## config.mk

```make
export PLATFORM = asap7
export DESIGN_NAME = multdiv_unit
export DESIGN_NICKNAME = d
export VERILOG_FILES = /design/src/rtl/multdiv_pkg.sv /design/src/rtl/multdiv_unit_booth_step.sv /design/src/rtl/multdiv_unit.sv
export SDC_FILE = /design/constraint.sdc
export NUM_CORES = 1
export LEC_CHECK = 0
export ABC_AREA = 1
export BUFFER_PORTS_ARGS = -buffer_cell BUFx2_ASAP7_75t_R
export CORE_UTILIZATION = 55
export CORNER = BC
export DETAILED_ROUTE_END_ITERATION = 8
export HOLD_SLACK_MARGIN = 3.0
export PLACE_DENSITY = 0.78
export SLEW_MARGIN = 10
export SYNTH_ARGS = -nofsm -noshare
export SYNTH_HDL_FRONTEND = slang
export SYNTH_SLANG_ARGS = --single-unit
```

## constraint.sdc

```tcl
# times in ps, capacitances in fF
create_clock -name clock -period 1090 [get_ports clock]
set_clock_uncertainty 15 [all_clocks]
set_input_delay 272.5 -clock clock [delete_from_list [all_inputs] [get_ports clock]]
set_output_delay 272.5 -clock clock [all_outputs]
set_load 2 [all_outputs]
```

## src/rtl/multdiv_pkg.sv

```systemverilog
// Shared constants and state encoding for the iterative multiply/divide unit.
// Build option: MULTDIV_EARLY_DONE_EN (trivial operands finish after one step).
package multdiv_pkg;
  localparam int WIDTH = 32;
  localparam int CNT_W = $clog2(WIDTH);
  localparam logic [WIDTH-1:0] INT_MIN = {1'b1, {(WIDTH-1){1'b0}}};

  typedef enum logic [1:0] {
    IDLE = 2'd0,
    MULT = 2'd1,
    DIV  = 2'd2,
    DONE = 2'd3
  } state_t;
endpackage

```

## src/rtl/multdiv_unit_booth_step.sv

```systemverilog
// One radix-2 Booth iteration on the {A, Q, q-1} accumulator.
module booth_step
  import multdiv_pkg::*;
(
  input  logic [2*WIDTH:0] i_acc,
  input  logic [WIDTH-1:0] i_mcand,
  output logic [2*WIDTH:0] o_acc
);
  logic [WIDTH:0] w_a, w_m, w_sum;

  // Sum kept one bit wider so the shift uses the true sign when A +/- M overflows WIDTH bits.
  assign w_a = {i_acc[2*WIDTH], i_acc[2*WIDTH:WIDTH+1]};
  assign w_m = {i_mcand[WIDTH-1], i_mcand};

  always_comb begin
    w_sum = w_a;
    case (i_acc[1:0])
      2'b01:   w_sum = w_a + w_m;
      2'b10:   w_sum = w_a - w_m;
      default: w_sum = w_a;
    endcase
  end

  assign o_acc = {w_sum, i_acc[WIDTH:1]};
endmodule

```

## src/rtl/multdiv_unit.sv

```systemverilog
// Iterative signed 32-bit multiply (Booth) / divide (restoring on magnitudes).
// Build option: MULTDIV_EARLY_DONE_EN skips iteration for zero operands / zero divisor.
module multdiv_unit
  import multdiv_pkg::*;
(
  input  logic             clock,
  input  logic             reset_n,
  input  logic [WIDTH-1:0] data_operandA,
  input  logic [WIDTH-1:0] data_operandB,
  input  logic             ctrl_MULT,
  input  logic             ctrl_DIV,
  output logic [WIDTH-1:0] data_result,
  output logic             data_exception,
  output logic             data_resultRDY,
  output logic             busy
);
  state_t           r_state;
  logic [CNT_W-1:0] r_cnt;
  logic [2*WIDTH:0] r_acc;
  logic [WIDTH-1:0] r_mcand;
  logic [WIDTH:0]   r_rem;
  logic [WIDTH-1:0] r_quo;
  logic [WIDTH-1:0] r_dvsr;
  logic             r_neg, r_dzero, r_ovf;
  logic [WIDTH-1:0] r_result;
  logic             r_exc, r_rdy, r_busy;
`ifdef MULTDIV_EARLY_DONE_EN
  logic             r_early;
`endif

  logic             w_start, w_last;
  logic [2*WIDTH:0] w_acc_nxt;
  logic             w_mul_exc;
  logic [WIDTH-1:0] w_absA, w_absB;
  logic [WIDTH+1:0] w_rem_sh, w_diff;
  logic [WIDTH:0]   w_rem_nxt;
  logic [WIDTH-1:0] w_quo_nxt, w_quo_fin;

  assign w_start = ctrl_MULT | ctrl_DIV;
  assign w_last  = (r_cnt == CNT_W'(WIDTH-1));

  booth_step u_booth (
    .i_acc   (r_acc),
    .i_mcand (r_mcand),
    .o_acc   (w_acc_nxt)
  );

  assign w_mul_exc = (w_acc_nxt[2*WIDTH:WIDTH+1] != {WIDTH{w_acc_nxt[WIDTH]}});

  // Magnitude of INT_MIN wraps to 0x80000000, which is correct read as unsigned.
  assign w_absA = data_operandA[WIDTH-1] ? (~data_operandA + WIDTH'(1)) : data_operandA;
  assign w_absB = data_operandB[WIDTH-1] ? (~data_operandB + WIDTH'(1)) : data_operandB;

  assign w_rem_sh  = {r_rem, r_quo[WIDTH-1]};
  assign w_diff    = w_rem_sh - {2'b00, r_dvsr};
  assign w_rem_nxt = w_diff[WIDTH+1] ? w_rem_sh[WIDTH:0] : w_diff[WIDTH:0];
  assign w_quo_nxt = {r_quo[WIDTH-2:0], ~w_diff[WIDTH+1]};
  assign w_quo_fin = r_neg ? (~w_quo_nxt + WIDTH'(1)) : w_quo_nxt;

  always_ff @(posedge clock or negedge reset_n) begin
    if (!reset_n) begin
      r_state  <= IDLE;
      r_cnt    <= '0;
      r_acc    <= '0;
      r_mcand  <= '0;
      r_rem    <= '0;
      r_quo    <= '0;
      r_dvsr   <= '0;
      r_neg    <= 1'b0;
      r_dzero  <= 1'b0;
      r_ovf    <= 1'b0;
      r_result <= '0;
      r_exc    <= 1'b0;
      r_rdy    <= 1'b0;
      r_busy   <= 1'b0;
`ifdef MULTDIV_EARLY_DONE_EN
      r_early  <= 1'b0;
`endif
    end else if (w_start) begin
      // A start in any state (including mid-operation) discards the previous work.
      r_state <= ctrl_MULT ? MULT : DIV;
      r_cnt   <= '0;
      r_busy  <= 1'b1;
      r_rdy   <= 1'b0;
      r_exc   <= 1'b0;
      r_acc   <= {{WIDTH{1'b0}}, data_operandB, 1'b0};
      r_mcand <= data_operandA;
      r_rem   <= '0;
      r_quo   <= w_absA;
      r_dvsr  <= w_absB;
      r_neg   <= data_operandA[WIDTH-1] ^ data_operandB[WIDTH-1];
      r_dzero <= ~ctrl_MULT & (data_operandB == '0);
      r_ovf   <= ~ctrl_MULT & (data_operandA == INT_MIN) & (data_operandB == '1);
`ifdef MULTDIV_EARLY_DONE_EN
      r_early <= ctrl_MULT ? ((data_operandA == '0) | (data_operandB == '0))
                           : (data_operandB == '0);
`endif
    end else begin
      case (r_state)
        MULT: begin
`ifdef MULTDIV_EARLY_DONE_EN
          if (r_early) begin
            r_result <= '0;
            r_exc    <= 1'b0;
            r_rdy    <= 1'b1;
            r_busy   <= 1'b0;
            r_state  <= DONE;
          end else begin
`else
          begin
`endif
            r_acc <= w_acc_nxt;
            r_cnt <= r_cnt + CNT_W'(1);
            if (w_last) begin
              r_result <= w_acc_nxt[WIDTH:1];
              r_exc    <= w_mul_exc;
              r_rdy    <= 1'b1;
              r_busy   <= 1'b0;
              r_state  <= DONE;
            end
          end
        end
        DIV: begin
`ifdef MULTDIV_EARLY_DONE_EN
          if (r_early) begin
            r_result <= '0;
            r_exc    <= 1'b1;
            r_rdy    <= 1'b1;
            r_busy   <= 1'b0;
            r_state  <= DONE;
          end else begin
`else
          begin
`endif
            r_rem <= w_rem_nxt;
            r_quo <= w_quo_nxt;
            r_cnt <= r_cnt + CNT_W'(1);
            if (w_last) begin
              r_result <= r_dzero ? '0 : w_quo_fin;
              r_exc    <= r_dzero | r_ovf;
              r_rdy    <= 1'b1;
              r_busy   <= 1'b0;
              r_state  <= DONE;
            end
          end
        end
        DONE: begin
          r_rdy   <= 1'b0;
          r_state <= IDLE;
        end
        default: r_rdy <= 1'b0;
      endcase
    end
  end

  assign data_result    = r_result;
  assign data_exception = r_exc;
  assign data_resultRDY = r_rdy;
  assign busy           = r_busy;
endmodule
```

# Yosys cells after proc, flatten, opt, wreduce, memory -nomap -nowiden
# Index checks and enable logic that the tools add are counted.
# totals
rom_bits,0
latch_bits,0
wordCells,91
input_bits,68
regBits,239
n_memories,0
out_inout_bits,35
mem_bits_rw,0
# classes
addsub,7
mux,31
shifts,0
n_reduce_logical,13
n_eq_ne,14
div,0
bitwise,12
multipliers,0
magnitude_cmp,0
# ops
op,n
$mux W32,8
$mux W65,2
$mux W33,3
$add A32 B1 Y32 const B,3
$not A32 Y32,3
$pmux W33 S2,1
$eq A32 B32 Y1 const B,2
$pmux W32 S2,1
$sub A34 B32 Y34,1
$add A32 B32 Y33,1
$sub A32 B32 Y33,1
$logic_not A32 Y1,1
$ne A32 B32 Y1,1
$mux W5,2
$reduce_bool A2 Y1,5
$mux W1,9
$eq A2 B2 Y1 const B,3
$mux W2,3
$ne A3 B3 Y1 const B,2
$reduce_bool A3 Y1,2
$add A5 B1 Y5 const B,1
$eq A5 B5 Y1 const B,1
$eq A2 B1 Y1 const B,2
$ne A2 B2 Y1 const B,2
other kinds (11),17

# Longest topological paths before layout
# logic_depth
depth_word,8
ltp_mapped,26
depth_no_buf,25

# Modules after synthesis
# A second synthesis with hierarchy kept.
# hier_totals
hier_cells,2860
hier_area_um2,337.017
# by_module_without_submodules
module,seq_area_each_um2,instances,area_per_inst_um2,cells_per_inst
multdiv_unit,90.600,1,255.514,2004
booth_step,0.000,1,81.502,856

# Least setup slack after synthesis
# Ideal clock, no wire load.
# synth_path
path_type,input -> register
from,in data_operandB[3]
to,reg r_dvsr[30]
n_path_buf,0
path_slack_ps,472.6
t_required_ps,1060.1
setup_time_ps,14.9
arrival_ps,587.5
stages,18
path_cell_list,INVx1 -> AND3x1 -> AND3x1 -> NAND2x1 -> NOR2x1 -> NAND2x1 -> NOR2x1 -> AND3x1 -> NAND3x1 -> NOR2x1 -> AND3x1 -> AND3x1 -> NAND2x1 -> NOR2x1 -> AND3x1 -> INVx1 -> AO21x1 -> NAND2x1
# synth_between
elab_chain_len,3
# synth_lines
element,line_no,text
"start, declared",multdiv_unit.sv:9,"input logic [WIDTH-1:0] data_operandB,"
$not A32 Y32,multdiv_unit.sv:52,assign w_absB = data_operandB[WIDTH-1] ? (~data_operandB + WIDTH'(1)) : data_operandB;
$add A32 B1 Y32,multdiv_unit.sv:52,
$mux W32,multdiv_unit.sv:52,
"end signal, assigned",multdiv_unit.sv:90,r_dvsr <= w_absB;
"end, declared",multdiv_unit.sv:23,logic [WIDTH-1:0] r_dvsr;
# Every way passes these cells.
# A chain may end at the register's enable or synchronous reset.

# Worst setup path in the final report
# layout_path
from,in ctrl_MULT
to,"reg r_result[0], in the netlist data_result[0]"
# layout_between
elab_chain_len,3
# layout_lines
element,line_no,text
"start, declared",multdiv_unit.sv:10,"input logic ctrl_MULT,"
$or A1 B1 Y1,multdiv_unit.sv:39,assign w_start = ctrl_MULT | ctrl_DIV;
$not A1 Y1 (no line),--,
$reduce_and A4 Y1 (no line),--,
"end signal, assigned",multdiv_unit.sv:115,r_result <= w_acc_nxt[WIDTH:1];
"end signal, assigned",multdiv_unit.sv:139,r_result <= r_dzero ? '0 : w_quo_fin;
"end, declared",multdiv_unit.sv:25,logic [WIDTH-1:0] r_result;
# Every way passes these cells.

==> out/metrics.csv <==
metric,value,unit
cts.path.max_buffers,3,
crit_chain,BUFx2 > NOR2x2 > AND2x2 > BUFx3 > NOR2x1 > INVx1 > AND2x2 > INVx1 > AO21x1 > AO21x1 > OA21x2,
switching_share,43.6,%
cts_setup_buffers,0,
number_of_global_route_vias_before_repair,22800,
grtUsagem3,27.8,%
powerDensity,2740,nW/µm²
rsz0062_at_grt,no,
critical_path_required,1133,ps
route.antenna.remaining_nets,0,
gp_congestion,0.600,
ys_seq_elements,239,
post_cts_resize_count,0,
drt-total-wl,7940,µm
cell_int_power,547,µW
port-buffer-count,102,
power_switching,423,µW
arrival_worst_endpoint,667,ps
post_synth_instance_area,332,µm²
detailedRoute.firstIterationViolations,712,
layout.nets,3101,
leakagePower,191,nW
timing.final.max_slew_violations,0,
placeableCoreArea,596,µm²
drv.max_cap_violation_count,0,
global_route.usage.m4,2.89,%
power_frac_clock,26.9,%
core.rowCount,90,
fmax,1.60,GHz
timing.reg2reg.setup_slack,513,ps
synth_area_per_cell,0.120,µm²
post_synth_num_cell_types,44,
tritoncts_clock_tree,done,
grt_first_pass_wirelength,12200,µm
capture_point_of_the_critical_path,data_result[0]$_DFFE_PN0P_,
critical_path.slowest_cell,INVx1_ASAP7_75t_R,
hpwlAfterDp,6330,µm
post_detailed_route_drc_marker_count,0,
cts.sinks,239,
grt-busiest-layer,M2,
critical_path.reg2reg.endpoint,data_exception$_DFFE_PN0P_,
stdcell_area,354,µm²
ys_warn_count,1,
clk-insertion-delay-late,66,ps
insertedDiodeCount,0,
num_cts_buffers,15,
dpl_cell_area,348,µm²
grt-ovfl-total,0,
hold_fails_final_rpt,0,
setup.worst_path.start,ctrl_MULT,
global_route.usage.total,13.4,%
detail_route.vias_per_cell,7.96,
wl_per_cell,2.47,µm
reg2reg_depth,20,
critical-path-top-delay-family,buffers and inverters,
timing.slew.headroom,20.4,%
htree_num_levels,1,
most_frequent_cells_in_the_layout,"INVx1_ASAP7_75t_R, NOR2x1_ASAP7_75t_R, NAND2x1_ASAP7_75t_R",
initial_core_util,55.8,%
holdBufCountCts,0,
drt_pass1_iterations,4,
worstHoldPathType,reg2reg,
clock-root-buffer,BUFx8_ASAP7_75t_R,
floorplan.die.height,26.6,µm
layout_commonest_cell,INVx1_ASAP7_75t_R,
pwr-share-comb,42.3,%
pwr-share-seq,30.8,%
area_delta_synth_final,6.55,%
final.min_clock_period,623,ps
fp.dieArea,706,µm²
number_of_ports_placed_on_the_die_boundary,103,
grt_start_max_net_pins,129,
die_width,26.6,µm
max-vdd-ir-drop,1310,µV
crit_type,in2reg,
timing.critical_path.slowest_cell_delay,95,ps
crit_fanout,53,
setup_viol_count_final,0,
outcome,completed,
finalSetupTns,0,ps
worst_r2r_startpoint,r_acc[0]$_DFFE_PN0P_,
routed-via-count,25600,
synthArstFlopShare,100,%
postSynth.topFlopCell,DFFASRHQNx1_ASAP7_75t_R,
post_synth_inst_count,2779,
yosysSeqAreaShare,27.3,%
critPathCaptureType,register,
timing_worst_slew_pin_value,255,ps
crit_path_start_kind,input port,
post_route_cells_drive_above_1_share,17.1,%
path_buf_inv,4,
number_of_stages_on_the_worst_setup_path,11,
clkSlewWorstSetupHoldPaths,14,ps
gr-usage-m2,32.2,%
layout_worst_path_cycle_share,57.2,%
[final cells by class]
class	count	area, µm²
tie cells	239	10.5
inverters	472	20.9
well taps	180	5.25
fillers	3065	242
clock buffers	20	5.16
multi-input cells	1950	212
repair buffers	114	8.88
clock inverters	5	0.933
flip-flops and latches	239	90.6
[metal layers]
layer	wire, µm	vias to the layer above
M7	0	-
M5	184	0
M1	-	9429
M2	2700	14100
M6	0	0
M4	1090	129
M3	3960	1979
[synth_stat cells (all sizes together), types with 29 or more instances]
cell,count,area (µm²)
INV,472,20.9
XNOR2,36,5.77
AO22,29,3.81
DFFASRHQN,239,90.6
BUF,117,8.94
NAND2,291,26.9
NOR3,29,4.65
OA21,48,4.90
AOI21,213,24.8
AO21,201,17.6
AO221,60,8.75
OAI21,193,22.5
AND3,63,5.51
AND2,131,11.5
OAI22,32,4.67
NAND3,53,8.63
XOR2,77,12.4
NOR2,350,31.7
[sequential cells by signal, summed over array words and instances (netlist names), 2 cells and up]
signal       cells
r_quo           32
r_cnt            5
r_mcand         32
r_state          2
r_rem           33
data_result     32
r_acc           65
r_dvsr          32
[power by group through the flow]
stage                     Sequential, mW  Clock, mW  Combinational, mW
after global placement             0.303          0              0.401
after global routing               0.300      0.271              0.426
after floorplan                    0.287          0              0.368
after detailed placement           0.303          0              0.405
after CTS                          0.298      0.261              0.406
final                              0.299      0.261              0.411
[per-stage QoR]
stage               hold WS, ps  total power [mW]  instances  setup WS (ps)  util [%]
global placement           24.5             0.704       3193            414      58.4
finish                     25.4             0.971       3219            467      59.4
CTS                        24.8             0.966       3218            474      59.4
floorplan                  22.6             0.654       3017            473         -
global route               27.2             0.997       3219            459      59.4
detailed placement         24.0             0.709       3193            410      58.4
[cells by family after synthesis]
group,Yosys count,synth area share [%]
xor gates and xnor gates,113,5.46
buffers and inverters,589,8.97
AOI/OAI and AO/OA,854,29.4
and+or+nand+nor,975,28.6
adders and majority gates,8,0.360
other,1,0.0132
DFF,239,27.3
[worst min-delay path by stage]
stage                                      end  cells past startpoint  slack (ps)                  from
after floorplan            r_dzero$_DFFE_PN0P_                      1          23   r_dzero$_DFFE_PN0P_
after global placement    r_cnt[4]$_DFFE_PN0P_                      1          25  r_cnt[4]$_DFFE_PN0P_
after detailed placement  r_cnt[4]$_DFFE_PN0P_                      1          24  r_cnt[4]$_DFFE_PN0P_
after CTS                 r_cnt[4]$_DFFE_PN0P_                      1          25  r_cnt[4]$_DFFE_PN0P_
after global routing      r_cnt[4]$_DFFE_PN0P_                      1          27  r_cnt[4]$_DFFE_PN0P_
final                     r_cnt[4]$_DFFE_PN0P_                      1          25  r_cnt[4]$_DFFE_PN0P_
(Power assumes the default switching activity.)
